This run uses the IHP SG13G2 PDK with a modified .lib file. The gates' delay, capacitance and power values were changed, so the results differ from those of the original IHP SG13G2. The other PDK files (.lef, .gds, wire RC) are unchanged.

<file path="config.mk">
export PLATFORM = ihp-sg13g2
export DESIGN_NAME = plm_bank_scheduler
export DESIGN_NICKNAME = d
export VERILOG_FILES = /design/src/rtl/plm_sched_pkg.sv /design/src/rtl/rr_arbiter.sv /design/src/rtl/plm_bank_scheduler.sv
export SDC_FILE = /design/constraint.sdc
export NUM_CORES = 1
export LEC_CHECK = 0
export BUFFER_PORTS_ARGS = -buffer_cell sg13g2_buf_2
export CAP_MARGIN = 25
export CORE_MARGIN = 24
export CORE_UTILIZATION = 30
export DETAILED_ROUTE_END_ITERATION = 16
export GPL_TIMING_DRIVEN = 0
export LIB_FILES = /design/modified/sg13g2_stdcell_typ_1p20V_25C.lib
export PLACE_DENSITY = 0.59
export SYNTH_ARGS = -nofsm -noshare
export SYNTH_HDL_FRONTEND = slang
export SYNTH_SLANG_ARGS = --single-unit
</file>
<file path="constraint.sdc">
create_clock -name clk -period 2.05 [get_ports clk]
set_input_delay 0.3075 -clock clk [delete_from_list [all_inputs] [get_ports clk]]
set_output_delay 0.3075 -clock clk [all_outputs]
set_load 0.1 [all_outputs]
</file>
<file path="src/rtl/plm_sched_pkg.sv">
// Shared widths, PLM command layout and consumer-to-kernel mapping for the
// banked-PLM request scheduler.
package plm_sched_pkg;
  localparam int ADDR_W  = 4;
  localparam int VALUE_W = 8;
  localparam int N_CONS  = 8;
  localparam int N_BANKS = 4;
  localparam int N_PORTS = 2;

  localparam int NKERNELS        = N_BANKS * N_PORTS;
  localparam int BANK_BITS       = $clog2(N_BANKS);
  localparam int BANK_ADDR_WIDTH = ADDR_W - BANK_BITS;
  localparam int PLM_INPUT_WIDTH = 2 + BANK_ADDR_WIDTH + VALUE_W;
  localparam int CID_WIDTH       = $clog2(N_CONS);
  localparam int KID_WIDTH       = $clog2(NKERNELS);

  typedef struct packed {
    logic                       en;
    logic                       we;
    logic [BANK_ADDR_WIDTH-1:0] bank_addr;
    logic [VALUE_W-1:0]         wdata;
  } plm_cmd_t;

  // Bank comes from the low address bits; the port is fixed by consumer id.
  function automatic logic [KID_WIDTH-1:0] kernel_of(input logic [CID_WIDTH-1:0] consumer,
                                                     input logic [ADDR_W-1:0]    addr);
    return KID_WIDTH'((int'(addr) % N_BANKS) * N_PORTS + int'(consumer) % N_PORTS);
  endfunction
endpackage

</file>
<file path="src/rtl/rr_arbiter.sv">
// Combinational round-robin pick: first requester at or above pivot, cyclic.
module rr_arbiter #(
  parameter int N = 8,
  parameter int W = $clog2(N)
) (
  input  logic [N-1:0] req,
  input  logic [W-1:0] pivot,
  output logic [N-1:0] gnt,
  output logic [W-1:0] winner
);
  logic [W-1:0] idx;
  logic         found;

  // N is a power of two, so pivot+i wraps modulo N by truncation.
  always_comb begin
    gnt    = '0;
    winner = '0;
    found  = 1'b0;
    idx    = '0;
    for (int i = 0; i < N; i++) begin
      idx = pivot + W'(i);
      if (!found && req[idx]) begin
        found    = 1'b1;
        gnt[idx] = 1'b1;
        winner   = idx;
      end
    end
  end
endmodule

</file>
<file path="src/rtl/plm_bank_scheduler.sv">
// Arbitrates consumer requests onto NBANKS*NPORTS PLM kernels, registers the
// PLM commands and returns read data to the owning consumer three cycles later.
module plm_bank_scheduler
  import plm_sched_pkg::*;
#(
  parameter int ADDR_WIDTH  = ADDR_W,
  parameter int VALUE_WIDTH = VALUE_W,
  parameter int NCONSUMERS  = N_CONS,
  parameter int NBANKS      = N_BANKS,
  parameter int NPORTS      = N_PORTS
) (
  input  logic                                          clk,
  input  logic                                          reset,
  input  logic [NCONSUMERS-1:0]                         req_valid,
  input  logic [NCONSUMERS-1:0]                         req_we,
  input  logic [NCONSUMERS-1:0][ADDR_WIDTH-1:0]         req_addr,
  input  logic [NCONSUMERS-1:0][VALUE_WIDTH-1:0]        req_wdata,
  output logic [NCONSUMERS-1:0]                         req_ready,
  output logic [NBANKS*NPORTS-1:0][PLM_INPUT_WIDTH-1:0] plm_out,
  input  logic [NBANKS*NPORTS-1:0][VALUE_WIDTH-1:0]     plm_rdata,
  output logic [NCONSUMERS-1:0]                         resp_valid,
  output logic [NCONSUMERS-1:0][VALUE_WIDTH-1:0]        resp_data
);
  logic [NKERNELS-1:0][NCONSUMERS-1:0]        kreq, kgnt;
  logic [NKERNELS-1:0][CID_WIDTH-1:0]         pivot, winner;
  logic [NKERNELS-1:0]                        kany;
  plm_cmd_t [NKERNELS-1:0]                    cmd_q;
  logic [NKERNELS-1:0][1:0]                   rd_vld_pipe;
  logic [NKERNELS-1:0][1:0][CID_WIDTH-1:0]    cid_pipe;
  logic [NCONSUMERS-1:0]                      gnt_any, rsp_vld_d;
  logic [NCONSUMERS-1:0][VALUE_WIDTH-1:0]     rsp_data_d;

  always_comb begin
    kreq = '0;
    for (int k = 0; k < NKERNELS; k++)
      for (int c = 0; c < NCONSUMERS; c++)
        kreq[k][c] = req_valid[c] && (kernel_of(CID_WIDTH'(c), req_addr[c]) == KID_WIDTH'(k));
  end

  for (genvar k = 0; k < NKERNELS; k++) begin : g_arb
    rr_arbiter #(.N(NCONSUMERS), .W(CID_WIDTH)) u_arb (
      .req    (kreq[k]),
      .pivot  (pivot[k]),
      .gnt    (kgnt[k]),
      .winner (winner[k])
    );
    assign kany[k] = |kgnt[k];
  end

  always_comb begin
    gnt_any = '0;
    for (int k = 0; k < NKERNELS; k++) gnt_any |= kgnt[k];
  end

  // No handshake may complete while reset holds the datapath.
  assign req_ready = {NCONSUMERS{reset}} & gnt_any;
  assign plm_out   = cmd_q;

  always_ff @(posedge clk or negedge reset) begin
    if (!reset) begin
      pivot       <= '0;
      cmd_q       <= '0;
      rd_vld_pipe <= '0;
      cid_pipe    <= '0;
    end else begin
      for (int k = 0; k < NKERNELS; k++) begin
        if (kany[k]) pivot[k] <= winner[k] + 1'b1;
        cmd_q[k].en        <= kany[k];
        cmd_q[k].we        <= kany[k] & req_we[winner[k]];
        cmd_q[k].bank_addr <= kany[k] ? req_addr[winner[k]][ADDR_WIDTH-1:BANK_BITS] : '0;
        cmd_q[k].wdata     <= kany[k] ? req_wdata[winner[k]] : '0;
        rd_vld_pipe[k]     <= {rd_vld_pipe[k][0], kany[k] & ~req_we[winner[k]]};
        cid_pipe[k]        <= {cid_pipe[k][0], winner[k]};
      end
    end
  end

  // A consumer owns at most one kernel per cycle, so lanes never collide.
  always_comb begin
    rsp_vld_d  = '0;
    rsp_data_d = '0;
    for (int k = 0; k < NKERNELS; k++) begin
      if (rd_vld_pipe[k][1]) begin
        rsp_vld_d[cid_pipe[k][1]]  = 1'b1;
        rsp_data_d[cid_pipe[k][1]] = plm_rdata[k];
      end
    end
  end

  always_ff @(posedge clk or negedge reset) begin
    if (!reset) begin
      resp_valid <= '0;
      resp_data  <= '0;
    end else begin
      resp_valid <= rsp_vld_d;
      resp_data  <= rsp_data_d;
    end
  end
endmodule

</file>
<file path="ihp-sg13g2_excerpts/config.mk">
# Excerpt of ihp-sg13g2/config.mk
# A value set with ?= is a default, which the design's own settings replace.
export DONT_USE_CELLS += \
sg13g2_lgcp_1 \
sg13g2_sighold \
sg13g2_slgcp_1 \
sg13g2_dfrbp_2
export IO_PLACER_V ?= Metal2
export IO_PLACER_H ?= Metal3
export CORE_MARGIN ?= 17.5
export PLACE_DENSITY ?= 0.65
export MIN_ROUTING_LAYER    ?= Metal2
export MAX_ROUTING_LAYER    ?= Metal5
</file>
<file path="ihp-sg13g2_excerpts/tech.lef">
# Excerpt of ihp-sg13g2/lef/sg13g2_tech.lef
LAYER Metal1
  TYPE ROUTING ;
  DIRECTION HORIZONTAL ;
  PITCH 0.42 ;
  WIDTH 0.16 ;
END Metal1
LAYER Metal2
  TYPE ROUTING ;
  DIRECTION VERTICAL ;
  PITCH 0.48 ;
  WIDTH 0.20 ;
END Metal2
LAYER Metal3
  TYPE ROUTING ;
  DIRECTION HORIZONTAL ;
  PITCH 0.42 ;
  WIDTH 0.20 ;
END Metal3
LAYER Metal4
  TYPE ROUTING ;
  DIRECTION VERTICAL ;
  PITCH 0.48 ;
  WIDTH 0.20 ;
END Metal4
LAYER Metal5
  TYPE ROUTING ;
  DIRECTION HORIZONTAL ;
  PITCH 0.42 ;
  WIDTH 0.20 ;
END Metal5
# Excerpt of ihp-sg13g2/lef/sg13g2_stdcell.lef
SITE CoreSite
  CLASS CORE ;
  SIZE 0.48 BY 3.78 ;
END CoreSite
</file>
<file path="ihp-sg13g2_excerpts/setRC.tcl">
# Excerpt of ihp-sg13g2/setRC.tcl
# kohm/um and pF/um, for estimates until the routed wires are extracted.
set_layer_rc -layer Metal2 -resistance 2.53519E-03 -capacitance 1.69121E-04
set_layer_rc -layer Metal3 -resistance 1.54329E-03 -capacitance 1.82832E-04
set_layer_rc -layer Metal4 -resistance 6.31424E-04 -capacitance 1.66454E-04
set_layer_rc -layer Metal5 -resistance 6.84051E-04 -capacitance 8.57431E-05
set_wire_rc -signal -resistance 2.07259E-03 -capacitance 1.73072E-04
set_wire_rc -clock -resistance 2.48603E-03 -capacitance 1.44812E-04
</file>
<file path="ihp-sg13g2_excerpts/modified/cells.lib">
/* modified .lib (not the original values) */
/* Excerpt of the modified library that the flow read. It holds, for a selection of cell families,
   the type with the most instances after synthesis of run 1. Some cells of the worst setup path
   after layout of run 1 are included. Delay tables are given for some arcs of that path, cut to the
   rows and columns near its slews and loads. Of an arc's conditions, only those that set its delay
   on the path are kept. Further tables are examples, with their first few index points only. Other
   cells, attributes and tables are omitted. */
/* /design/modified/sg13g2_stdcell_typ_1p20V_25C.lib (modified) */
library (sg13g2_stdcell_typ_1p20V_25C) {
  delay_model : table_lookup;
  capacitive_load_unit (1,pf);
  leakage_power_unit : "1pW";
  time_unit : "1ns";
  voltage_unit : "1V";
  input_threshold_pct_fall : 50;
  input_threshold_pct_rise : 50;
  nom_voltage : 1.2;
  output_threshold_pct_fall : 50;
  output_threshold_pct_rise : 50;
  slew_lower_threshold_pct_fall : 20;
  slew_lower_threshold_pct_rise : 20;
  slew_upper_threshold_pct_fall : 80;
  slew_upper_threshold_pct_rise : 80;
  power_lut_template (POWER_7x7ds1) {
    variable_1 : input_transition_time;
    variable_2 : total_output_net_capacitance;
  }
  lu_table_template (TIMING_DELAY_7x7ds1) {
    variable_1 : input_net_transition;
    variable_2 : total_output_net_capacitance;
  }
  power_lut_template (passive_POWER_7x1ds1) {
    variable_1 : input_transition_time;
  }
  cell (sg13g2_a21oi_1) {
    area : 9.072;
    cell_leakage_power : 97.3055;
    pin (Y) {
      direction : "output";
      function : "!((A1*A2)+B1)";
      max_capacitance : 0.3;
    }
    pin (A1) {
      direction : "input";
      capacitance : 0.0030742;
      rise_capacitance : 0.00304564;
      fall_capacitance : 0.00310276;
    }
    pin (A2) {
      direction : "input";
      capacitance : 0.00311048;
      rise_capacitance : 0.00315774;
      fall_capacitance : 0.00306322;
    }
    pin (B1) {
      direction : "input";
      capacitance : 0.00293586;
      rise_capacitance : 0.00300778;
      fall_capacitance : 0.00286395;
    }
  }
  cell (sg13g2_a221oi_1) {
    area : 14.5152;
    pin (Y) {
      direction : "output";
      function : "!((A1*A2)+(B1*B2)+C1)";
      max_capacitance : 0.3;
      timing () {
        related_pin : "B1";
        timing_sense : negative_unate;
        timing_type : combinational;
        when : "(A1 * !A2 * B2 * !C1)";
        cell_rise (TIMING_DELAY_7x7ds1) {
          index_1 ("0.0186, 0.0966");
          index_2 ("0.001, 0.0234");
          values ( \
            "0.10307, 0.319931", \
            "0.131873, 0.352026" \
          );
        }
      }
    }
    pin (A1) {
      direction : "input";
      capacitance : 0.00302588;
      rise_capacitance : 0.00300008;
      fall_capacitance : 0.00305169;
    }
    pin (A2) {
      direction : "input";
      capacitance : 0.00306252;
      rise_capacitance : 0.00311178;
      fall_capacitance : 0.00301327;
    }
    pin (B1) {
      direction : "input";
      capacitance : 0.00298302;
      rise_capacitance : 0.00297453;
      fall_capacitance : 0.00299151;
    }
    pin (B2) {
      direction : "input";
      capacitance : 0.003081;
      rise_capacitance : 0.00314695;
      fall_capacitance : 0.00301506;
    }
    pin (C1) {
      direction : "input";
      capacitance : 0.00291302;
      rise_capacitance : 0.00299204;
      fall_capacitance : 0.002834;
    }
  }
  cell (sg13g2_and2_1) {
    area : 9.072;
    cell_leakage_power : 68.805;
    pin (X) {
      direction : "output";
      function : "(A*B)";
      max_capacitance : 0.3;
      timing () {
        related_pin : "A";
        timing_sense : positive_unate;
        timing_type : combinational;
        cell_rise (TIMING_DELAY_7x7ds1) {
          index_1 ("0.0186, 0.0966");
          index_2 ("0.001, 0.0234");
          values ( \
            "0.0603307, 0.122925", \
            "0.0896234, 0.153103" \
          );
        }
      }
    }
    pin (A) {
      direction : "input";
      capacitance : 0.0022883;
      rise_capacitance : 0.00228993;
      fall_capacitance : 0.00228667;
    }
    pin (B) {
      direction : "input";
      capacitance : 0.00228251;
      rise_capacitance : 0.00233055;
      fall_capacitance : 0.00223447;
    }
  }
  cell (sg13g2_buf_1) {
    area : 7.2576;
    cell_leakage_power : 61.7775;
    pin (X) {
      direction : "output";
      function : "A";
      max_capacitance : 0.3;
    }
    pin (A) {
      direction : "input";
      capacitance : 0.00185598;
      rise_capacitance : 0.00188004;
      fall_capacitance : 0.00183192;
    }
  }
  cell (sg13g2_buf_8) {
    area : 23.5872;
    pin (X) {
      direction : "output";
      function : "A";
      max_capacitance : 2.4;
      timing () {
        related_pin : "A";
        timing_sense : positive_unate;
        timing_type : combinational;
        cell_rise (TIMING_DELAY_7x7ds1) {
          index_1 ("0.0966, 0.174");
          index_2 ("0.001, 0.1872");
          values ( \
            "0.121782, 0.218004", \
            "0.153759, 0.252533" \
          );
        }
      }
    }
    pin (A) {
      direction : "input";
      capacitance : 0.00702394;
      rise_capacitance : 0.00714126;
      fall_capacitance : 0.00690663;
    }
  }
  cell (sg13g2_dfrbpq_1) {
    area : 48.9888;
    cell_leakage_power : 336.941;
    pin (Q) {
      direction : "output";
      function : "IQ";
      max_capacitance : 0.3;
    }
    pin (CLK) {
      direction : "input";
      capacitance : 0.00229883;
      rise_capacitance : 0.00246456;
      fall_capacitance : 0.00210549;
      internal_power () {
        rise_power (passive_POWER_7x1ds1) {
          index_1 ("0.0186, 0.0966, 0.174");
          values ( \
            "0.00972118, 0.00938124, 0.00940447" \
          );
        }
      }
    }
    pin (D) {
      direction : "input";
      capacitance : 0.00117828;
      rise_capacitance : 0.00116991;
      fall_capacitance : 0.00118667;
    }
    pin (RESET_B) {
      direction : "input";
      capacitance : 0.00422193;
      rise_capacitance : 0.00423017;
      fall_capacitance : 0.00421506;
    }
    ff (IQ,IQN) {
      clear : "RESET_B'";
      clocked_on : "CLK";
      next_state : "D";
    }
  }
  cell (sg13g2_dfrbpq_2) {
    area : 50.8032;
    pin (Q) {
      direction : "output";
      function : "IQ";
      max_capacitance : 0.6;
      timing () {
        related_pin : "CLK";
        timing_sense : non_unate;
        timing_type : rising_edge;
        cell_rise (TIMING_DELAY_7x7ds1) {
          index_1 ("0.0186, 0.0966");
          index_2 ("0.001, 0.0468, 0.078");
          values ( \
            "0.192601, 0.275132, 0.325225", \
            "0.235782, 0.318303, 0.368358" \
          );
        }
      }
    }
    pin (CLK) {
      direction : "input";
      capacitance : 0.00230662;
      rise_capacitance : 0.00247263;
      fall_capacitance : 0.00211294;
    }
    pin (D) {
      direction : "input";
      capacitance : 0.00118132;
      rise_capacitance : 0.00117306;
      fall_capacitance : 0.00118959;
    }
    pin (RESET_B) {
      direction : "input";
      capacitance : 0.0042585;
      rise_capacitance : 0.0042671;
      fall_capacitance : 0.00425133;
    }
    ff (IQ,IQN) {
      clear : "RESET_B'";
      clocked_on : "CLK";
      next_state : "D";
    }
  }
  cell (sg13g2_inv_1) {
    area : 5.4432;
    cell_leakage_power : 25.8313;
    pin (Y) {
      direction : "output";
      function : "!(A)";
      max_capacitance : 0.3;
    }
    pin (A) {
      direction : "input";
      capacitance : 0.00243733;
      rise_capacitance : 0.00248132;
      fall_capacitance : 0.00239335;
    }
  }
  cell (sg13g2_inv_8) {
    area : 18.144;
    pin (Y) {
      direction : "output";
      function : "!(A)";
      max_capacitance : 2.4;
      timing () {
        related_pin : "A";
        timing_sense : negative_unate;
        timing_type : combinational;
        cell_fall (TIMING_DELAY_7x7ds1) {
          index_1 ("0.0186, 0.0966");
          index_2 ("0.001, 0.1872");
          values ( \
            "0.0124309, 0.0564052", \
            "0.0242461, 0.0919511" \
          );
        }
      }
    }
    pin (A) {
      direction : "input";
      capacitance : 0.0190831;
      rise_capacitance : 0.0194243;
      fall_capacitance : 0.0187419;
    }
  }
  cell (sg13g2_mux2_1) {
    area : 18.144;
    cell_leakage_power : 221.705;
    pin (X) {
      direction : "output";
      function : "(!S*A0)+(S*A1)";
      max_capacitance : 0.3;
      timing () {
        related_pin : "A0";
        timing_sense : positive_unate;
        timing_type : combinational;
        cell_rise (TIMING_DELAY_7x7ds1) {
          index_1 ("0.0186, 0.0966, 0.174");
          index_2 ("0.001, 0.0234, 0.039");
          values ( \
            "0.0785401, 0.148746, 0.192875", \
            "0.113845, 0.184382, 0.228606", \
            "0.13787, 0.209294, 0.253661" \
          );
        }
      }
      internal_power () {
        related_pin : "S";
        rise_power (POWER_7x7ds1) {
          index_1 ("0.0186, 0.0966, 0.174");
          index_2 ("0.001, 0.0234");
          values ( \
            "0.0100752, 0.0104977", \
            "0.00997383, 0.0103749", \
            "0.0099392, 0.0102617" \
          );
        }
      }
    }
    pin (A0) {
      direction : "input";
      capacitance : 0.00216883;
      rise_capacitance : 0.00220195;
      fall_capacitance : 0.0021357;
    }
    pin (A1) {
      direction : "input";
      capacitance : 0.00225;
      rise_capacitance : 0.00228298;
      fall_capacitance : 0.00221701;
    }
    pin (S) {
      direction : "input";
      capacitance : 0.00393924;
      rise_capacitance : 0.00397534;
      fall_capacitance : 0.00390314;
    }
  }
  cell (sg13g2_nand2_1) {
    area : 7.2576;
    cell_leakage_power : 66.6214;
    pin (Y) {
      direction : "output";
      function : "!(A*B)";
      max_capacitance : 0.3;
    }
    pin (A) {
      direction : "input";
      capacitance : 0.00268391;
      rise_capacitance : 0.00272271;
      fall_capacitance : 0.00264512;
    }
    pin (B) {
      direction : "input";
      capacitance : 0.00276965;
      rise_capacitance : 0.00287931;
      fall_capacitance : 0.00265999;
    }
  }
  cell (sg13g2_nand4_1) {
    area : 10.8864;
    pin (Y) {
      direction : "output";
      function : "!(A*B*C*D)";
      max_capacitance : 0.3;
      timing () {
        related_pin : "A";
        timing_sense : negative_unate;
        timing_type : combinational;
        cell_fall (TIMING_DELAY_7x7ds1) {
          index_1 ("0.0186, 0.0966, 0.174");
          index_2 ("0.001, 0.0234");
          values ( \
            "0.0485709, 0.200778", \
            "0.0707912, 0.229076", \
            "0.0864475, 0.257333" \
          );
        }
      }
    }
    pin (A) {
      direction : "input";
      capacitance : 0.00267006;
      rise_capacitance : 0.0026993;
      fall_capacitance : 0.00264081;
    }
    pin (B) {
      direction : "input";
      capacitance : 0.00279962;
      rise_capacitance : 0.00288949;
      fall_capacitance : 0.00270973;
    }
    pin (C) {
      direction : "input";
      capacitance : 0.00281704;
      rise_capacitance : 0.00291873;
      fall_capacitance : 0.00271534;
    }
    pin (D) {
      direction : "input";
      capacitance : 0.00278939;
      rise_capacitance : 0.00290278;
      fall_capacitance : 0.002676;
    }
  }
  cell (sg13g2_nor2_1) {
    area : 7.2576;
    cell_leakage_power : 49.7541;
    pin (Y) {
      direction : "output";
      function : "!(A+B)";
      max_capacitance : 0.3;
    }
    pin (A) {
      direction : "input";
      capacitance : 0.00237173;
      rise_capacitance : 0.0023495;
      fall_capacitance : 0.00239396;
    }
    pin (B) {
      direction : "input";
      capacitance : 0.00227687;
      rise_capacitance : 0.00233436;
      fall_capacitance : 0.00221937;
    }
  }
  cell (sg13g2_nor2b_2) {
    area : 12.7008;
    pin (Y) {
      direction : "output";
      function : "!(A+!B_N)";
      max_capacitance : 0.6;
      timing () {
        related_pin : "A";
        timing_sense : negative_unate;
        timing_type : combinational;
        cell_rise (TIMING_DELAY_7x7ds1) {
          index_1 ("0.0966, 0.174, 0.3294");
          index_2 ("0.001, 0.0468");
          values ( \
            "0.0533575, 0.210333", \
            "0.0641713, 0.245255", \
            "0.0791975, 0.305411" \
          );
        }
      }
    }
    pin (A) {
      direction : "input";
      capacitance : 0.00442389;
      rise_capacitance : 0.00454582;
      fall_capacitance : 0.00430196;
    }
    pin (B_N) {
      direction : "input";
      capacitance : 0.00209077;
      rise_capacitance : 0.00212552;
      fall_capacitance : 0.00205602;
    }
  }
  cell (sg13g2_o21ai_1) {
    area : 9.072;
    cell_leakage_power : 64.5864;
    pin (Y) {
      direction : "output";
      function : "!((A1+A2)*B1)";
      max_capacitance : 0.3;
      timing () {
        related_pin : "A1";
        timing_sense : negative_unate;
        timing_type : combinational;
        cell_rise (TIMING_DELAY_7x7ds1) {
          index_1 ("0.0186, 0.0966, 0.174");
          index_2 ("0.001, 0.0234, 0.039");
          values ( \
            "0.0855571, 0.286243, 0.42366", \
            "0.122046, 0.327721, 0.4655", \
            "0.145772, 0.363219, 0.501503" \
          );
        }
      }
      internal_power () {
        related_pin : "B1";
        rise_power (POWER_7x7ds1) {
          index_1 ("0.0186, 0.0966, 0.174");
          index_2 ("0.001, 0.0234");
          values ( \
            "0.00226124, 0.00294696", \
            "0.00205646, 0.00263182", \
            "0.00225444, 0.00243867" \
          );
        }
      }
    }
    pin (A1) {
      direction : "input";
      capacitance : 0.00343898;
      rise_capacitance : 0.00353346;
      fall_capacitance : 0.0033445;
    }
    pin (A2) {
      direction : "input";
      capacitance : 0.00340741;
      rise_capacitance : 0.00359809;
      fall_capacitance : 0.00321673;
    }
    pin (B1) {
      direction : "input";
      capacitance : 0.00327382;
      rise_capacitance : 0.00336561;
      fall_capacitance : 0.00318203;
    }
  }
  cell (sg13g2_or2_1) {
    area : 9.072;
    cell_leakage_power : 64.3412;
    pin (X) {
      direction : "output";
      function : "(A+B)";
      max_capacitance : 0.3;
      timing () {
        related_pin : "A";
        timing_sense : positive_unate;
        timing_type : combinational;
        cell_rise (TIMING_DELAY_7x7ds1) {
          index_1 ("0.0186, 0.0966");
          index_2 ("0.001, 0.0234, 0.039");
          values ( \
            "0.0631307, 0.137022, 0.185667", \
            "0.104754, 0.179231, 0.227936" \
          );
        }
      }
    }
    pin (A) {
      direction : "input";
      capacitance : 0.00219719;
      rise_capacitance : 0.00218878;
      fall_capacitance : 0.00220559;
    }
    pin (B) {
      direction : "input";
      capacitance : 0.00204444;
      rise_capacitance : 0.00209057;
      fall_capacitance : 0.00199829;
    }
  }
  cell (sg13g2_xor2_1) {
    area : 14.5152;
    cell_leakage_power : 158.943;
    pin (X) {
      direction : "output";
      function : "(A^B)";
      max_capacitance : 0.3;
      timing () {
        related_pin : "A";
        timing_sense : non_unate;
        timing_type : combinational;
        cell_rise (TIMING_DELAY_7x7ds1) {
          index_1 ("0.0186, 0.0966");
          index_2 ("0.001, 0.0234");
          values ( \
            "0.0704714, 0.2288", \
            "0.104808, 0.26852" \
          );
        }
      }
    }
    pin (A) {
      direction : "input";
      capacitance : 0.00608999;
      rise_capacitance : 0.00616247;
      fall_capacitance : 0.00601749;
    }
    pin (B) {
      direction : "input";
      capacitance : 0.00544375;
      rise_capacitance : 0.00552978;
      fall_capacitance : 0.00535772;
    }
  }
}
</file>
# results with the modified .lib
== Word-level counts from Yosys, hierarchy flattened ==
Cells that the tools add are included.

* Output and inout bits: 176
* Register bits after elaboration: 256
* Word-level logic and storage cells: 1236

* Reduce and logical (&&, ||, !) cells: 248
* Add/subtract/negate cells: 68
* Magnitude comparators: 152
* Bitwise gates (word level): 96
* Eq/ne operators: 40
* Muxes and demuxes: 559

{| class="wikitable"
|+ Operators by type and width
! cell !! count
|-
| 8-bit two-way mux || 96
|-
| 8-bit bitwise OR || 70
|-
| 64-bit two-way mux || 8
|-
| 64-bit bitwise mux || 7
|-
| 3-bit by 4-bit less-than comparator with 1-bit output, second input constant || 80
|-
| 1-bit binary-select mux with 3-bit select || 72
|-
| 1-bit demux with 3-bit select || 72
|-
| 3-bit by 1-bit greater-or-equal comparator with 1-bit output, second input constant || 72
|-
| 1-bit two-way mux || 200
|-
| 8-bit binary-select mux with 3-bit select || 8
|-
| 8-bit demux with 3-bit select || 8
|-
| 3-bit two-way mux || 64
|-
| 1-bit logical AND || 176
|-
| 3-bit adder, second input constant || 32
|-
| 4-bit binary-select mux with 3-bit select || 8
|-
| 64-bit AND || 1
|-
| 8-bit OR reduction || 8
|-
| 3-bit by 1-bit adder with 3-bit output, second input constant || 20
|-
| 1-bit logical NOT || 56
|-
| 3-bit by 2-bit adder with 3-bit output, second input constant || 16
|-
| 3-bit == test, second input constant || 16
|-
| 4-bit two-way mux || 8
|-
| 3-bit by 2-bit == test with 1-bit output, second input constant || 8
|-
| 3-bit logical NOT || 8
|-
| other kinds (7) || 49
|}

== Logic depth before layout (Yosys ltp) ==
Gate-level depths: netlist of run 1.

* Word-level depth: 35
* Depth in mapped cells: 17
* Gate-level depth less buffers: 10

== Hierarchy ==
From an unflattened synthesis of run 1, not the netlist that was laid out.

* Cells, all modules: 3629
* Area total of the unflattened synthesis: 53876.7 µm²

{| class="wikitable"
|+ Modules (own cells, without submodules)
! module !! instances !! cells an instance !! area each (µm²) !! seq. area each (µm²)
|-
| plm_bank_scheduler || 1 || 2096 || 36018.4 || 12541.1
|-
| rr_arbiter at g_arb[0].u_arb ... || 7 || 187 || 2160.6 || 0.0
|-
| rr_arbiter at g_arb[7].u_arb || 1 || 224 || 2733.7 || 0.0
|}

== Worst setup path after synthesis of run 1 ==
Ideal clock, no wire load.

* Kind: input port to output port
* Start point: input port req_valid[3]
* End point: output port req_ready[5]
* Arrival time: 2.496 ns
* Cell stages on the path: 14
* Required time: 1.742 ns
* Path slack: -0.753 ns
* Path buffers: 5
* Path through: buf_2 -> nor2b_1 -> buf_4 -> a22oi_1 -> buf_2 -> mux4_1 -> nor2b_2 -> a221oi_1 -> or2_1 -> nor2b_1 -> buf_8 -> buf_8 -> a221oi_1 -> a21oi_1

* Cells in the longest elaborated chain, start to end: 33
* Elaborated cells between the ends (all ways): 432
* Those cells by class: mux (248); bitwise (64); reduce/logical (120)

{| class="wikitable"
|+ Ends and longest elaborated chain
! item !! RTL line !! text
|-
| start: declaration || plm_bank_scheduler.sv:14 || <nowiki>input logic [NCONSUMERS-1:0] req_valid,</nowiki>
|-
| 1-bit logical AND || plm_bank_scheduler.sv:37 || <nowiki>kreq[k][c] = req_valid[c] && (kernel_of(CID_WIDTH'(c), req_addr[c]) == KID_WIDTH'(k));</nowiki>
|-
| 1-bit binary-select mux with 3-bit select || rr_arbiter.sv:22 || <nowiki>if (!found && req[idx]) begin</nowiki>
|-
| 1-bit two-way mux (implied by the code) || rr_arbiter.sv:22 ||
|-
| 1-bit two-way mux || rr_arbiter.sv:22 ||
|-
| 1-bit logical NOT || rr_arbiter.sv:22 ||
|-
| 1-bit logical AND || rr_arbiter.sv:22 ||
|-
| 1-bit two-way mux || rr_arbiter.sv:22 ||
|-
| 1-bit logical NOT || rr_arbiter.sv:22 ||
|-
| [... 12 more ...] || n/a ||
|-
| 1-bit logical AND || rr_arbiter.sv:22 ||
|-
| 1-bit two-way mux || rr_arbiter.sv:22 ||
|-
| 1-bit logical NOT || rr_arbiter.sv:22 ||
|-
| 1-bit logical AND || rr_arbiter.sv:22 ||
|-
| 8-bit two-way mux || rr_arbiter.sv:22 ||
|-
| 8-bit bitwise OR (6 in series) || plm_bank_scheduler.sv:52 || <nowiki>for (int k = 0; k < NKERNELS; k++) gnt_any |= kgnt[k];</nowiki>
|-
| 8-bit bitwise OR (*) || plm_bank_scheduler.sv:52 ||
|-
| 8-bit AND (*) || plm_bank_scheduler.sv:56 || <nowiki>assign req_ready = {NCONSUMERS{reset}} & gnt_any;</nowiki>
|-
| end: declaration || plm_bank_scheduler.sv:18 || <nowiki>output logic [NCONSUMERS-1:0] req_ready,</nowiki>
|}

Mark *: on every way between the ends. The rest lies on a longest branch, timed or not. The select of a mux whose other input is x is not followed.

== Final worst setup path of run 1 ==
* Start point: register pivot[5] (netlist bit)
* End point: output port req_ready[5]

* Cells in the longest elaborated chain, start to end: 32
* Elaborated cells between the ends (all ways): 107
* Those cells by class: add/sub (7); order compare (16); mux (47); bitwise (15); reduce/logical (22)

{| class="wikitable"
|+ Ends and longest elaborated chain
! item !! RTL line !! text
|-
| start: declaration || plm_bank_scheduler.sv:25 || <nowiki>logic [NKERNELS-1:0][CID_WIDTH-1:0] pivot, winner;</nowiki>
|-
| start signal: indexed assignment || plm_bank_scheduler.sv:67 || <nowiki>if (kany[k]) pivot[k] <= winner[k] + 1'b1;</nowiki>
|-
| parallel branches: the longest is 23 deep, another holds 3-bit by 4-bit less-than comparator with 1-bit output || n/a ||
|-
| 8-bit two-way mux (*) || rr_arbiter.sv:22 ||
|-
| 8-bit bitwise OR (*) (7 in series) || plm_bank_scheduler.sv:52 ||
|-
| 8-bit AND (*) || plm_bank_scheduler.sv:56 ||
|}

Every way passes the cells marked *. The select of a mux whose other input is x is not followed.

== Use of the excerpt's cells after synthesis of run 1 ==
{| class="wikitable"
|+ Cells by type
! library cell !! count !! area (µm²)
|-
| buf_1 || 265 || 1923.3
|-
| dfrbpq_1 || 244 || 11953.3
|-
| mux2_1 || 228 || 4136.8
|-
| o21ai_1 || 213 || 1932.3
|-
| nor2_1 || 210 || 1524.1
|-
| nand2_1 || 165 || 1197.5
|-
| a21oi_1 || 118 || 1070.5
|-
| inv_1 || 94 || 511.7
|-
| and2_1 || 79 || 716.7
|-
| nand4_1 || 36 || 391.9
|-
| buf_8 || 30 || 707.6
|-
| a221oi_1 || 30 || 435.5
|-
| or2_1 || 24 || 217.7
|-
| nor2b_2 || 12 || 152.4
|-
| xor2_1 || 5 || 72.6
|-
| other types (24) || 809 || 10638.4
|-
| all cells || 2562 || 37582.2
|}

== Worst setup path after layout of run 1, arc by arc ==
With extracted wires. A load is pins plus wire; the timer also models wire resistance, so a delay can differ from the table's value at that load.

* Kind: flip-flop to output port
* Launch clock arrival: 0.3488 ns

{| class="wikitable"
|+ Arc by arc
! library cell !! arc !! transitions !! input wire delay (ns) !! input slew (ns) !! fanout !! output load (pF) !! arc delay (ns) !! arrival at the output (ns)
|-
| dfrbpq_2 || CLK->Q || rise->rise || 0.0000 || 0.0384 || 8 || 0.0446 || 0.2812 || 0.6300
|-
| buf_8 || A->X || rise->rise || 0.0010 || 0.1155 || 2 || 0.0192 || 0.1390 || 0.7700
|-
| buf_16 || A->X || rise->rise || 0.0002 || 0.0356 || 6 || 0.0459 || 0.0949 || 0.8651
|-
| inv_8 || A->Y || rise->fall || 0.0004 || 0.0332 || 2 || 0.0185 || 0.0191 || 0.8846
|-
| buf_16 || A->X || fall->fall || 0.0002 || 0.0121 || 7 || 0.0333 || 0.0854 || 0.9703
|-
| a21oi_2 || B1->Y || fall->rise || 0.0005 || 0.0283 || 1 || 0.0043 || 0.0576 || 1.0283
|-
| a221oi_1 || A2->Y || rise->fall || 0.0000 || 0.0517 || 1 || 0.0056 || 0.0976 || 1.1259
|-
| nor2b_2 || A->Y || fall->rise || 0.0000 || 0.1020 || 3 || 0.0159 || 0.1056 || 1.2316
|-
| nand4_1 || A->Y || rise->fall || 0.0002 || 0.0953 || 2 || 0.0094 || 0.1295 || 1.3612
|-
| a221oi_1 || A1->Y || fall->rise || 0.0001 || 0.1194 || 1 || 0.0058 || 0.1992 || 1.5606
|-
| nor2b_2 || A->Y || rise->fall || 0.0001 || 0.1506 || 2 || 0.0267 || 0.1061 || 1.6668
|-
| buf_16 || A->X || fall->fall || 0.0009 || 0.0794 || 2 || 0.0222 || 0.1246 || 1.7922
|-
| buf_16 || A->X || fall->fall || 0.0004 || 0.0289 || 4 || 0.0324 || 0.0956 || 1.8882
|-
| a221oi_1 || B1->Y || fall->rise || 0.0002 || 0.0288 || 1 || 0.0096 || 0.1901 || 2.0785
|-
| a21oi_2 || A1->Y || rise->fall || 0.0001 || 0.1965 || 1 || 0.0181 || 0.1458 || 2.2244
|-
| buf_8 || A->X || fall->fall || 0.0004 || 0.1034 || 1 || 0.1071 || 0.1808 || 2.4057
|}

* Arrival time: 2.4083 ns
* Required time: 1.7425 ns
* Path slack: -0.6658 ns

# results with the modified .lib
==> results of run 1 <==
-- state kept, by name, indices dropped and copies added, names as in the netlist --
register     cells
resp_data       64
cid_pipe        39
pivot           24
plm_out         93
resp_valid       8
rd_vld_pipe     16
-- cell type report --
cell class | instances | area (µm²)
multi-input cells | 1744 | 20900
clock buffers | 41 | 1860
clock inverters | 1 | 10.9
inverters | 95 | 597
repair buffers | 622 | 7850
flip-flops and latches | 244 | 12000
plain buffers | 418 | 4900
fillers | 7663 | 74900
-- placed cells by master (no fill, tap or decap), types with 37 or more instances in the layout --
master / instances
sg13g2_buf_16: 105
sg13g2_nor2_1: 185
sg13g2_buf_1: 529
sg13g2_and2_1: 74
sg13g2_nor3_1: 59
sg13g2_a21o_1: 46
sg13g2_inv_1: 79
sg13g2_nand3_1: 109
sg13g2_buf_4: 40
sg13g2_buf_8: 120
sg13g2_mux4_1: 70
sg13g2_o21ai_1: 213
sg13g2_buf_2: 287
sg13g2_a22oi_1: 82
sg13g2_dfrbpq_1: 227
sg13g2_a21oi_1: 95
sg13g2_nor2b_1: 37
sg13g2_nand2b_1: 49
sg13g2_nand3b_1: 45
sg13g2_mux2_1: 227
sg13g2_nand2_1: 159
-- worst max-delay path by stage --
stage                       from            to  slack, ns  depth (start not counted)
floorplan           req_valid[3]  req_ready[5]      -0.36                         14
detailed placement   req_addr[4]  req_ready[3]      -1.72                         17
global placement           reset  req_ready[4]      -3.41                          4
finish                  pivot[5]  req_ready[5]      -0.67                         15
global route            pivot[5]  req_ready[5]      -0.82                         14
CTS                     pivot[5]  req_ready[5]      -0.78                         15
-- kinds of logic after synthesis --
family / share of synthesized area
xor gates and xnor gates: 0.00348
and+or+nand+nor: 0.226
buffers and inverters: 0.139
DFF: 0.318
AOI/OAI and AO/OA: 0.132
muxes: 0.181
-- routing by layer --
metal   share of wire  wire length (µm)  GRT usage
Metal5         0.0051               633   0.000506
Metal4          0.053              6570    0.00275
Metal3           0.47             58600      0.163
Metal2           0.47             58200      0.215
-- stage by stage --
step / TNS [ns] / util
detailed placement: -111.69 / 0.334
floorplan: -1.29 / -
CTS: -19.05 / 0.374
global placement: -574.37 / 0.323
global route: -27.06 / 0.391
finish: -17.10 / 0.391
-- repair_timing --
action                                  in CTS  in global routing
resized for setup                          393                218
setup buffers                              133                135
pin swaps                                   97                128
endpoints found under the setup margin     164                152
-- critical path: stages, from the launching register on --
cell and delay [ns]:
sg13g2_dfrbpq_2 0.28, sg13g2_buf_8 0.14, sg13g2_buf_16 0.09, sg13g2_inv_8 0.02
sg13g2_buf_16 0.09, sg13g2_a21oi_2 0.06, sg13g2_a221oi_1 0.10, sg13g2_nor2b_2 0.11
sg13g2_nand4_1 0.13, sg13g2_a221oi_1 0.20, sg13g2_nor2b_2 0.11, sg13g2_buf_16 0.12
sg13g2_buf_16 0.10, sg13g2_a221oi_1 0.19, sg13g2_a21oi_2 0.15, sg13g2_buf_8 0.18
-- power groups by stage --
stage	clock [µW]	combinational [µW]	sequential, µW
after floorplan	0	10000	11800
after global placement	0	17500	8310
after detailed placement	0	18200	8240
after CTS	5020	21100	8250
after global routing	5210	24000	8410
final	4980	23000	8310
==> Flow_metrics.wiki, run 1 <==
{| class="wikitable"
! Metric !! Value
|-
| Number of global-route vias before repair || 21000
|-
| Post-route clock period utilization || 1.32
|-
| I/O Buffers || 185
|-
| Source of the worst hold timing path || cid_pipe[32]
|-
| Post-DP HPWL || 98200 µm
|-
| Sinks on Clock Net || 244
|-
| Failing checks || negative setup slack
|-
| Worst hold margin || 0.211 ns
|-
| Fraction of synthesized cell area taken by the top area cell type || 0.318
|-
| Total power of the final layout || 36300 µW
|-
| Worst hold endpoint || cid_pipe[35]
|-
| IO Pins || 354
|-
| Final instance area || 48100 µm²
|-
| Post-route non-filler standard cell count || 3165
|-
| Share of synthesized area occupied by flip-flops and latches || 0.318
|-
| Maximum ir drop on the vdd rail || 43.2 mV
|-
| Arrival @ worst endpoint || 2.41 ns
|-
| Outcome || finished, violations left
|-
| Initial core utilization || 0.306
|-
| Number of nets still failing antenna checks after routing || 0
|-
| Overflow left after global routing || 0
|-
| Share of final-layout standard cells stronger than drive strength 1 || 0.228
|-
| Drt first-iter violations || 1569
|-
| Clock Path Buffers || 3
|-
| Library cell occupying the most area in the post-synthesis netlist || sg13g2_dfrbpq_1
|-
| Int Power || 23300 µW
|-
| Number of nets in the final layout || 3343
|-
| Endpoint type of the worst setup path || output port
|-
| Inserted tap cell count || 0
|-
| Power density relative to cell area || 753 nW/µm²
|-
| WS Path Type || reg2out
|-
| Critical path peak fanout || 8
|-
| Number of hold buffers added after CTS || 0
|-
| Initial antenna violation count || 4
|-
| Combinational fraction of design power || 0.633
|-
| # Max-Cap Violations || 0
|-
| Achievable Freq || 368 MHz
|-
| Vertical die dimension || 402 µm
|-
| Net Sw Power || 12900 µW
|-
| Via density per instance || 6.79
|-
| First-pass GRT wire length || 170000 µm
|-
| Number of detailed-routing iterations run before antenna repair || 5
|-
| Data required time at the worst endpoint || 1.74 ns
|-
| Number of clock buffers inserted by TritonCTS || 40
|-
| Yosys synthesis warning count || 1
|-
| Min Tclk post-route || 2.72 ns
|-
| Category of the worst setup path launch point || register
|-
| Total of endpoints with negative setup slack in the final report || 93
|-
| Synthesized area per cell || 14.7 µm²
|-
| Top cells by count, synth || sg13g2_buf_1 (265), sg13g2_dfrbpq_1 (244), sg13g2_mux2_1 (228)
|-
| R2R depth || 16
|-
| Unique masters post-synth || 39
|-
| Endpoint of the worst-slack reg-to-reg timing path || plm_out[79]
|-
| Flop and latch count out of synthesis || 244
|-
| Gate Count Post-Synth || 2562
|-
| Post-Route WL || 124000 µm
|-
| Register-to-Register Setup Slack || -0.28 ns
|-
| Final hold violation count || 0
|-
| Number of max-fanout violations in the final report || 0
|-
| Cell types occupying the most area after synthesis || sg13g2_dfrbpq_1 (32%), sg13g2_mux2_1 (11%), sg13g2_mux4_1 (7.1%), sg13g2_o21ai_1 (5.1%), sg13g2_buf_1 (5.1%)
|-
| Die Span X || 402 µm
|-
| DR DRC count || 0
|-
| Cell at the root of the clock tree || sg13g2_buf_16
|-
| Placed insts || 2944
|-
| Final count of pins violating max slew || 0
|-
| Class of the worst hold path || reg2reg
|-
| Insertion delay of the later-clocked pin in the worst-skew pair || 0.36 ns
|-
| Core Box Area || 123000 µm²
|-
| TritonCTS clock tree || built
|-
| FP Rows || 92
|-
| Reg2reg start || pivot[19]
|-
| Routed wire per std cell || 39.2 µm
|-
| Layout Skew || 0.0170 ns
|-
| Area delta synth->final || 28.1%
|-
| Number of nets produced by synthesis || 2740
|-
| Most frequently used flop master after synthesis || sg13g2_dfrbpq_1
|-
| DIE AREA || 162000 µm²
|-
| Headroom to the max-slew limit || 0.799
|-
| Final estimated routing congestion in global placement || 0.574
|-
| Relative contribution of sequential cells to total power || 0.229
|-
| Share of total power consumed by net switching || 0.356
|-
| Level count of the clock H-tree || 3
|-
| Clock input transition at the sequential cells of the worst setup and hold paths || 0.04 ns
|-
| Hold path cells || 0
|-
| Synthesized area || 37600 µm²
|-
| Placed Instance Area || 41100 µm²
|-
| Antenna diode count || 0
|-
| Leakage power total || 2.81 µW
|-
| Overall Global Routing Usage || 0.0941
|-
| Cell with the most instances after synthesis || sg13g2_buf_1
|-
| Pin count of the biggest net entering global routing || 9
|-
| Least-Margin Pin Slew || 0.504 ns
|-
| Number of vias after detailed routing || 21500
|-
| Worst slack, placed || -1.72 ns
|-
| Setup WS post-layout || -0.666 ns
|-
| Clock share of power || 0.137
|-
| Unrepaired setup endpoints after global routing || yes
|}
No activity file was read; power rests on OpenSTA's default activity.
==> run 2, diff against run 1 <==
--- a/config.mk
+++ b/config.mk
@@ -12,6 +12,7 @@
 export DETAILED_ROUTE_END_ITERATION = 16
 export GPL_TIMING_DRIVEN = 0
 export LIB_FILES = /design/modified/sg13g2_stdcell_typ_1p20V_25C.lib
+export MAX_ROUTING_LAYER = Metal4
 export PLACE_DENSITY = 0.59
 export SYNTH_ARGS = -nofsm -noshare
 export SYNTH_HDL_FRONTEND = slang
# results with the modified .lib
==> Flow_metrics.wiki, run 2 (synthesized netlist as in run 1, its figures left out) <==
{| class="wikitable"
! Metric !! Value
|-
| Outcome || finished, violations left
|-
| Failing checks || negative setup slack
|-
| Final hold violation count || 0 (unchanged)
|-
| Achievable Freq || 371 MHz (+0.70%)
|-
| Layout Skew || 0.0158 ns (-0.00119 ns)
|-
| GR Metal4 Demand/Resource || 0.00311 (+0.000363)
|-
| Post-route clock period utilization || 1.32 (-0.00915)
|-
| Number of clock buffers inserted by TritonCTS || 40 (unchanged)
|-
| Area delta synth->final || 28.3%
|-
| Data required time at the worst endpoint || 1.74 ns (about the same)
|-
| Vertical die dimension || 402 µm (unchanged)
|-
| Post-DP HPWL || 98200 µm (unchanged)
|-
| Worst path bufs/invs || 10 (+3)
|-
| Overall Global Routing Usage || 0.130 (+0.0357)
|-
| Setup WS post-layout || -0.647 ns (+0.0188 ns)
|-
| Routed wire per std cell || 39.2 µm (about the same)
|-
| Area used by multi-input combinational logic || 20900 µm² (unchanged)
|-
| Number of nets still failing antenna checks after routing || 0 (unchanged)
|-
| Total of endpoints with negative setup slack in the final report || 96 (+3.2%)
|-
| Core Box Area || 123000 µm² (unchanged)
|-
| Cell at the root of the clock tree || sg13g2_buf_16
|-
| Number of max-fanout violations in the final report || 0 (unchanged)
|-
| Path length in cells of the critical path || 19 (+4)
|-
| FP Rows || 92 (unchanged)
|-
| Via density per instance || 6.79 (about the same)
|-
| Category of the worst setup path launch point || input pin
|-
| Arrival @ worst endpoint || 2.39 ns (-0.02 ns)
|-
| R2R depth || 16 (unchanged)
|-
| Die Span X || 402 µm (unchanged)
|-
| Min Tclk post-route || 2.70 ns (-0.0188 ns)
|-
| WS Path Type || in2out
|-
| Sequential cell area || 12000 µm² (unchanged)
|-
| Hold path cells || 0 (unchanged)
|-
| Insertion delay of the later-clocked pin in the worst-skew pair || 0.36 ns (about the same)
|-
| Initial antenna violation count || 4 (unchanged)
|-
| # Max-Cap Violations || 0 (unchanged)
|-
| Metal3 track demand over resource || 0.164 (+0.000416)
|-
| Final estimated routing congestion in global placement || 0.718 (+25%)
|-
| Number of global-route vias before repair || 21100 (+0.57%)
|-
| Critical path peak fanout || 8 (unchanged)
|-
| Placed Instance Area || 41100 µm² (unchanged)
|-
| Stage delay of the slowest cell on the critical path || 0.21 ns (-0.07 ns)
|-
| List of cells traversed by the critical path || buf_4 > buf_16 > nand3b_1 > buf_8 > mux4_1 > buf_8 > nand2b_2 > a21oi_2 > and3_1 > buf_2 > a21oi_2 > a22oi_1 > buf_8 > buf_16 > buf_16 > buf_16 > a22oi_1 > a21oi_2 > buf_8
|-
| Unrepaired setup endpoints after global routing || yes
|-
| I/O Buffers || 185 (unchanged)
|-
| DIE AREA || 162000 µm² (unchanged)
|-
| Max reg flops || 93 (unchanged)
|-
| Number of nets in the final layout || 3342 (-0.030%)
|-
| Least-Margin Pin Slew || 0.492 ns (-0.0122 ns)
|-
| Number of detailed-routing iterations run before antenna repair || 5 (unchanged)
|-
| Overflow left after global routing || 0 (unchanged)
|-
| Pin count of the biggest net entering global routing || 9 (unchanged)
|-
| Initial core utilization || 0.306 (unchanged)
|-
| Endpoint type of the worst setup path || output port
|-
| Sinks on Clock Net || 244 (unchanged)
|-
| Metal4 wire length || 7310 µm (+11%)
|-
| Post-Route WL || 124000 µm (about the same)
|-
| Number of vias after detailed routing || 21500 (+0.0047%)
|-
| Clock Path Buffers || 3 (unchanged)
|-
| Category of cells accounting for the largest share of critical-path delay || buffers and inverters
|-
| DR DRC count || 0 (unchanged)
|-
| Routed length on Metal3 || 59100 µm (+0.87%)
|-
| Sum of negative setup slack || -16.64 ns (+0.461 ns)
|-
| Filler Cell Count || 7655 (-0.10%)
|-
| Number of hold buffers added after CTS || 0 (unchanged)
|-
| Most common library cell in the layout ignoring fill and taps || sg13g2_buf_1
|-
| Leakage power total || 2.81 µW (about the same)
|-
| Metal2 layer wirelength in the final routing || 57600 µm (-0.89%)
|-
| Layer carrying the most global-route usage || Metal2
|-
| Power density relative to cell area || 754 nW/µm² (+0.17%)
|-
| IO Pins || 354 (unchanged)
|-
| Crit path max-delay cell type || sg13g2_mux4_1
|-
| Final count of pins violating max slew || 0 (unchanged)
|-
| Drt first-iter violations || 1698 (+8.2%)
|-
| Inserted tap cell count || 0 (unchanged)
|-
| Clock input transition at the sequential cells of the worst setup and hold paths || 0.03 ns (about the same)
|-
| Metal2 global-route usage || 0.214 (-0.000259)
|-
| Level count of the clock H-tree || 3 (unchanged)
|-
| Headroom to the max-slew limit || 0.804 (+0.00487)
|-
| Maximum ir drop on the vdd rail || 43.0 mV (-0.49%)
|-
| Commonest cells after routing, fill and taps aside || sg13g2_buf_1 (529), sg13g2_buf_2 (285), sg13g2_mux2_1 (227), sg13g2_dfrbpq_1 (227), sg13g2_o21ai_1 (213)
|-
| TritonCTS clock tree || built
|-
| Final instance area || 48200 µm² (+0.17%)
|-
| First-pass GRT wire length || 170000 µm (+0.17%)
|-
| Share of final-layout standard cells stronger than drive strength 1 || 0.228 (-0.000244)
|-
| Class of the worst hold path || reg2reg
|}
run 2: changes by cell type in the layout (fill, tap and decap cells not counted):
cell | previous run | this run
sg13g2_antennanp | 0 | 4
sg13g2_buf_4 | 40 | 39
sg13g2_buf_2 | 287 | 285
sg13g2_buf_16 | 105 | 107
run 2: path summary, 6_finish.rpt:
path,endpoint,start,slack (ns)
setup / recovery,req_ready[3],req_addr[28],-0.65
setup reg to reg,plm_out[79],pivot[19],-0.26
hold / removal,cid_pipe[35],cid_pipe[32],0.21
max in group asynchronous,cid_pipe[16],reset,0.26
hold reg to reg,cid_pipe[35],cid_pipe[32],0.21
min in group asynchronous,resp_data[3],reset,0.76
run 2: metrics by stage:
step	worst slack [ns]	hold WS, ns	instances	utilization	total power (µW)
detailed placement	-1.72	0.212	2944	0.334	26400
global placement	-3.41	0.212	2747	0.323	25800
CTS	-0.781	0.192	3080	0.374	34400
floorplan	-0.360	0.211	2562	-	21800
finish	-0.647	0.212	3168	0.392	36400
global route	-0.821	0.210	3168	0.392	37800
run 2: cell type report:
type                       count  area share
antenna                        4    0.000451
sequential                   244       0.248
timing repair buffer         621       0.164
multi-input combinational   1744       0.434
inverter                      95      0.0124
buffer                       418       0.102
clock inverter                 1    0.000226
clock buffer                  41      0.0386
run 2: per-layer routing:
metal / vias up / share of wire
Metal1: 10200 / -
Metal2: 10300 / 0.46
Metal3: 997 / 0.48
Metal4: 0 / 0.059
Metal5: - / 0
run 2: timing repair:
action	in CTS	in global routing
pin swaps	97	126
endpoints found under the setup margin	164	152
hold endpoints to repair	0	0
cloned	0	0
setup buffers	133	134
resized for setup	393	220
run 2: power breakdown:
group	switching, µW	total, µW	internal [µW]
Clock	1380	4980	3600
Sequential	435	8310	7880
Combinational	11100	23100	12000
==> run 3, diff against run 2 <==
--- a/config.mk
+++ b/config.mk
@@ -5,15 +5,17 @@
 export SDC_FILE = /design/constraint.sdc
 export NUM_CORES = 1
 export LEC_CHECK = 0
+export ABC_AREA = 1
 export BUFFER_PORTS_ARGS = -buffer_cell sg13g2_buf_2
 export CAP_MARGIN = 25
 export CORE_MARGIN = 24
 export CORE_UTILIZATION = 30
+export CTS_CLUSTER_SIZE = 7
 export DETAILED_ROUTE_END_ITERATION = 16
 export GPL_TIMING_DRIVEN = 0
 export LIB_FILES = /design/modified/sg13g2_stdcell_typ_1p20V_25C.lib
 export MAX_ROUTING_LAYER = Metal4
-export PLACE_DENSITY = 0.59
+export PLACE_DENSITY = 0.58
 export SYNTH_ARGS = -nofsm -noshare
 export SYNTH_HDL_FRONTEND = slang
 export SYNTH_SLANG_ARGS = --single-unit
==> constraint.sdc (replaced) <==
create_clock -name clk -period 2.05 [get_ports clk]
set_input_delay 0.5125 -clock clk [delete_from_list [all_inputs] [get_ports clk]]
set_output_delay 0.5125 -clock clk [all_outputs]
set_load 0.1 [all_outputs]
# results with the modified .lib
==> Flow_metrics.wiki, run 3 <==
{| class="wikitable"
! Metric !! Value
|-
| Number of hold buffers added after CTS || 0 (unchanged)
|-
| FP Rows || 95 (+3.3%)
|-
| Top cells by count, synth || sg13g2_nand2_1 (1076), sg13g2_nand3_1 (582), sg13g2_inv_1 (473)
|-
| Initial core utilization || 0.305 (about the same)
|-
| Number of nets produced by synthesis || 3790 (+38%)
|-
| Initial antenna violation count || 1 (-3)
|-
| Stage delay of the slowest cell on the critical path || 0.23 ns (+0.02 ns)
|-
| Post-DP HPWL || 109000 µm (+11%)
|-
| Min Tclk post-route || 2.92 ns (+0.227 ns)
|-
| Area delta synth->final || 34.7%
|-
| Clock share of power || 0.126 (-0.011)
|-
| Source of the worst hold timing path || cid_pipe[32]
|-
| TritonCTS clock tree || built
|-
| Total of endpoints with negative setup slack in the final report || 103 (+7.3%)
|-
| Drt first-iter violations || 2274 (+34%)
|-
| Worst path bufs/invs || 7 (-3)
|-
| Sinks on Clock Net || 244 (unchanged)
|-
| Net Sw Power || 18200 µW (+41%)
|-
| IO Pins || 354 (unchanged)
|-
| Failing checks || negative setup slack
|-
| Total power of the final layout || 45700 µW (+26%)
|-
| Maximum ir drop on the vdd rail || 78.9 mV (+84%)
|-
| Unique masters post-synth || 34 (-13%)
|-
| Share of synthesized area occupied by flip-flops and latches || 0.299 (-0.0193)
|-
| DR DRC count || 0 (unchanged)
|-
| Final count of pins violating max slew || 0 (unchanged)
|-
| Share of total power consumed by net switching || 0.398 (+0.0431)
|-
| Category of the worst setup path launch point || register
|-
| I/O Buffers || 281 (+52%)
|-
| Number of max-fanout violations in the final report || 0 (unchanged)
|-
| Filler Cell Count || 8508 (+11%)
|-
| Library cell occupying the most area in the post-synthesis netlist || sg13g2_dfrbpq_1
|-
| Reg2reg start || pivot[16]
|-
| Number of vias after detailed routing || 27100 (+26%)
|-
| Most frequently used flop master after synthesis || sg13g2_dfrbpq_1
|-
| Overall Global Routing Usage || 0.137 (+0.00737)
|-
| Yosys synthesis warning count || 1 (unchanged)
|-
| Synthesized area || 40000 µm² (+6.4%)
|-
| Final estimated routing congestion in global placement || 0.699 (-2.6%)
|-
| Share of final-layout standard cells stronger than drive strength 1 || 0.259 (+0.0310)
|-
| Metal4 wire length || 10400 µm (+42%)
|-
| Routed length on Metal3 || 59100 µm (about the same)
|-
| Pin count of the biggest net entering global routing || 9 (unchanged)
|-
| Synthesized area per cell || 11.1 µm² (-25%)
|-
| WS Path Type || reg2out
|-
| Max reg flops || 93 (unchanged)
|-
| Unrepaired setup endpoints after global routing || yes
|-
| Leakage power total || 2.89 µW (+2.7%)
|-
| Number of nets in the final layout || 4633 (+39%)
|-
| CP startpoint || pivot[5]
|-
| Core Box Area || 131000 µm² (+6.5%)
|-
| Placed Instance Area || 44700 µm² (+8.7%)
|-
| Data required time at the worst endpoint || 1.54 ns (-0.20 ns)
|-
| Relative contribution of sequential cells to total power || 0.189 (-0.039)
|-
| Gate Count Post-Synth || 3612 (+41%)
|-
| Clock input transition at the sequential cells of the worst setup and hold paths || 0.04 ns (about the same)
|-
| Insertion delay of the later-clocked pin in the worst-skew pair || 0.37 ns (about the same)
|-
| Int Power || 27500 µW (+17%)
|-
| List of cells traversed by the critical path || inv_2 > buf_4 > xnor2_1 > nand3_1 > nand2_2 > nand2_2 > nor2_2 > nand3_1 > buf_1 > inv_2 > nand2_2 > nand3_1 > nand2_2 > nand2_2 > buf_16 > buf_16 > nand2_2 > nand2_2 > nor2_2 > nor2_2 > buf_8
|-
| Power density relative to cell area || 847 nW/µm² (+12%)
|-
| Outcome || finished, violations left
|-
| Cell at the root of the clock tree || sg13g2_buf_16
|-
| Vertical die dimension || 413 µm (+2.8%)
|-
| Endpoint type of the worst setup path || output port
|-
| # Max-Cap Violations || 0 (unchanged)
|-
| Placed insts || 4084 (+39%)
|-
| Layout Skew || 0.0201 ns (+0.00433 ns)
|-
| Achievable Freq || 342 MHz (-7.8%)
|-
| Overflow left after global routing || 0 (unchanged)
|-
| First-pass GRT wire length || 195000 µm (+14%)
|-
| Class of the worst hold path || reg2reg
|-
| Worst hold margin || 0.217 ns (+0.00495 ns)
|-
| Level count of the clock H-tree || 3 (unchanged)
|-
| Headroom to the max-slew limit || 0.832 (+0.0279)
|-
| Flop and latch count out of synthesis || 244 (unchanged)
|-
| Crit path max-delay cell type || sg13g2_dfrbpq_2
|-
| Clock Path Buffers || 3 (unchanged)
|-
| Post-route clock period utilization || 1.43 (+0.111)
|-
| Final instance area || 53900 µm² (+12%)
|-
| Combinational fraction of design power || 0.685 (+0.050)
|-
| Least-Margin Pin Slew || 0.422 ns (-0.0698 ns)
|-
| Final hold violation count || 0 (unchanged)
|-
| DIE AREA || 171000 µm² (+5.7%)
|-
| Sequential cell area || 12000 µm² (about the same)
|-
| Cell types occupying the most area after synthesis || sg13g2_dfrbpq_1 (30%), sg13g2_nand2_1 (20%), sg13g2_nand3_1 (13%), sg13g2_inv_1 (6.4%), sg13g2_o21ai_1 (5.4%)
|-
| Via density per instance || 6.08 (-10%)
|-
| Sum of negative setup slack || -18.35 ns (-1.71 ns)
|-
| Area used by multi-input combinational logic || 22800 µm² (+9.1%)
|-
| Fraction of synthesized cell area taken by the top area cell type || 0.299 (-0.0193)
|-
| Post-Route WL || 137000 µm (+10%)
|-
| Routed wire per std cell || 30.7 µm (-22%)
|-
| Die Span X || 413 µm (+2.8%)
|-
| Number of clock buffers inserted by TritonCTS || 44 (+10%)
|-
| Most common library cell in the layout ignoring fill and taps || sg13g2_nand2_1
|-
| Number of detailed-routing iterations run before antenna repair || 7 (+2)
|-
| Commonest cells after routing, fill and taps aside || sg13g2_nand2_1 (852), sg13g2_nand3_1 (582), sg13g2_buf_1 (531), sg13g2_inv_1 (401), sg13g2_buf_2 (330)
|-
| Cell with the most instances after synthesis || sg13g2_nand2_1
|-
| Critical path peak fanout || 8 (unchanged)
|-
| Number of nets still failing antenna checks after routing || 0 (unchanged)
|-
| Arrival @ worst endpoint || 2.41 ns (+0.02 ns)
|-
| Post-route non-filler standard cell count || 4460 (+41%)
|-
| Worst path most repeated cell || sg13g2_nand2_2
|-
| Metal2 layer wirelength in the final routing || 67400 µm (+17%)
|-
| Inserted tap cell count || 0 (unchanged)
|-
| Number of global-route vias before repair || 26200 (+24%)
|-
| Setup WS post-layout || -0.874 ns (-0.227 ns)
|-
| Category of cells accounting for the largest share of critical-path delay || simple AND/OR/NAND/NOR gates
|}
## run 3: layer usage
metal,share of wire,track usage
Metal5,0,-
Metal4,0.076,0.00560
Metal3,0.43,0.156
Metal2,0.49,0.246
## run 3: final timing paths
check	slack [ns]	to	cells after the start
max in group asynchronous	0.04	resp_data[8]	6
min reg2reg	0.22	cid_pipe[35]	0
max	-0.87	req_ready[3]	21
min	0.22	cid_pipe[35]	0
min in group asynchronous	0.96	rd_vld_pipe[2]	3
max reg2reg	-0.68	plm_out[69]	29
## run 3: layout make-up
class | instances | area share
multi-input combinational | 2564 | 0.424
sequential | 244 | 0.222
timing repair buffer | 839 | 0.181
buffer | 256 | 0.0734
inverter | 506 | 0.0583
clock buffer | 49 | 0.0412
clock inverter | 1 | 0.000101
antenna | 1 | 0.000101
## run 3: cell families (layout without fill, tap and decap cells)
kind of cell / Yosys count / count (layout) / share of synthesized area
buffers and inverters: 804 / 1651 / 0.161
AOI/OAI and AO/OA: 338 / 338 / 0.0798
other: 0 / 1 / 0
muxes: 2 / 2 / 0.000907
and+or+nand+nor: 2212 / 2212 / 0.456
xor gates and xnor gates: 12 / 12 / 0.00435
DFF: 244 / 244 / 0.299
## run 3: power by group through the flow
stage,clock [µW],combinational [µW],sequential (µW)
finish,5750,31300,8620
global route,6010,33300,8730
CTS,5810,27700,8630
detailed placement,0,23400,8630
global placement,0,22400,8680
floorplan,0,13100,12700
## run 3: what timing repair did
item	in CTS	in global routing
gates resized for setup	440	389
cloned	0	0
endpoints found under the setup margin	158	187
pin swaps	157	143
setup buffers	294	165
## run 3: metrics by stage
stage | utilization | setup slack [ns]
after floorplan | - | -0.535
after global placement | 0.331 | -3.37
after detailed placement | 0.342 | -1.46
after CTS | 0.393 | -0.865
after global routing | 0.412 | -1.04
final | 0.412 | -0.874
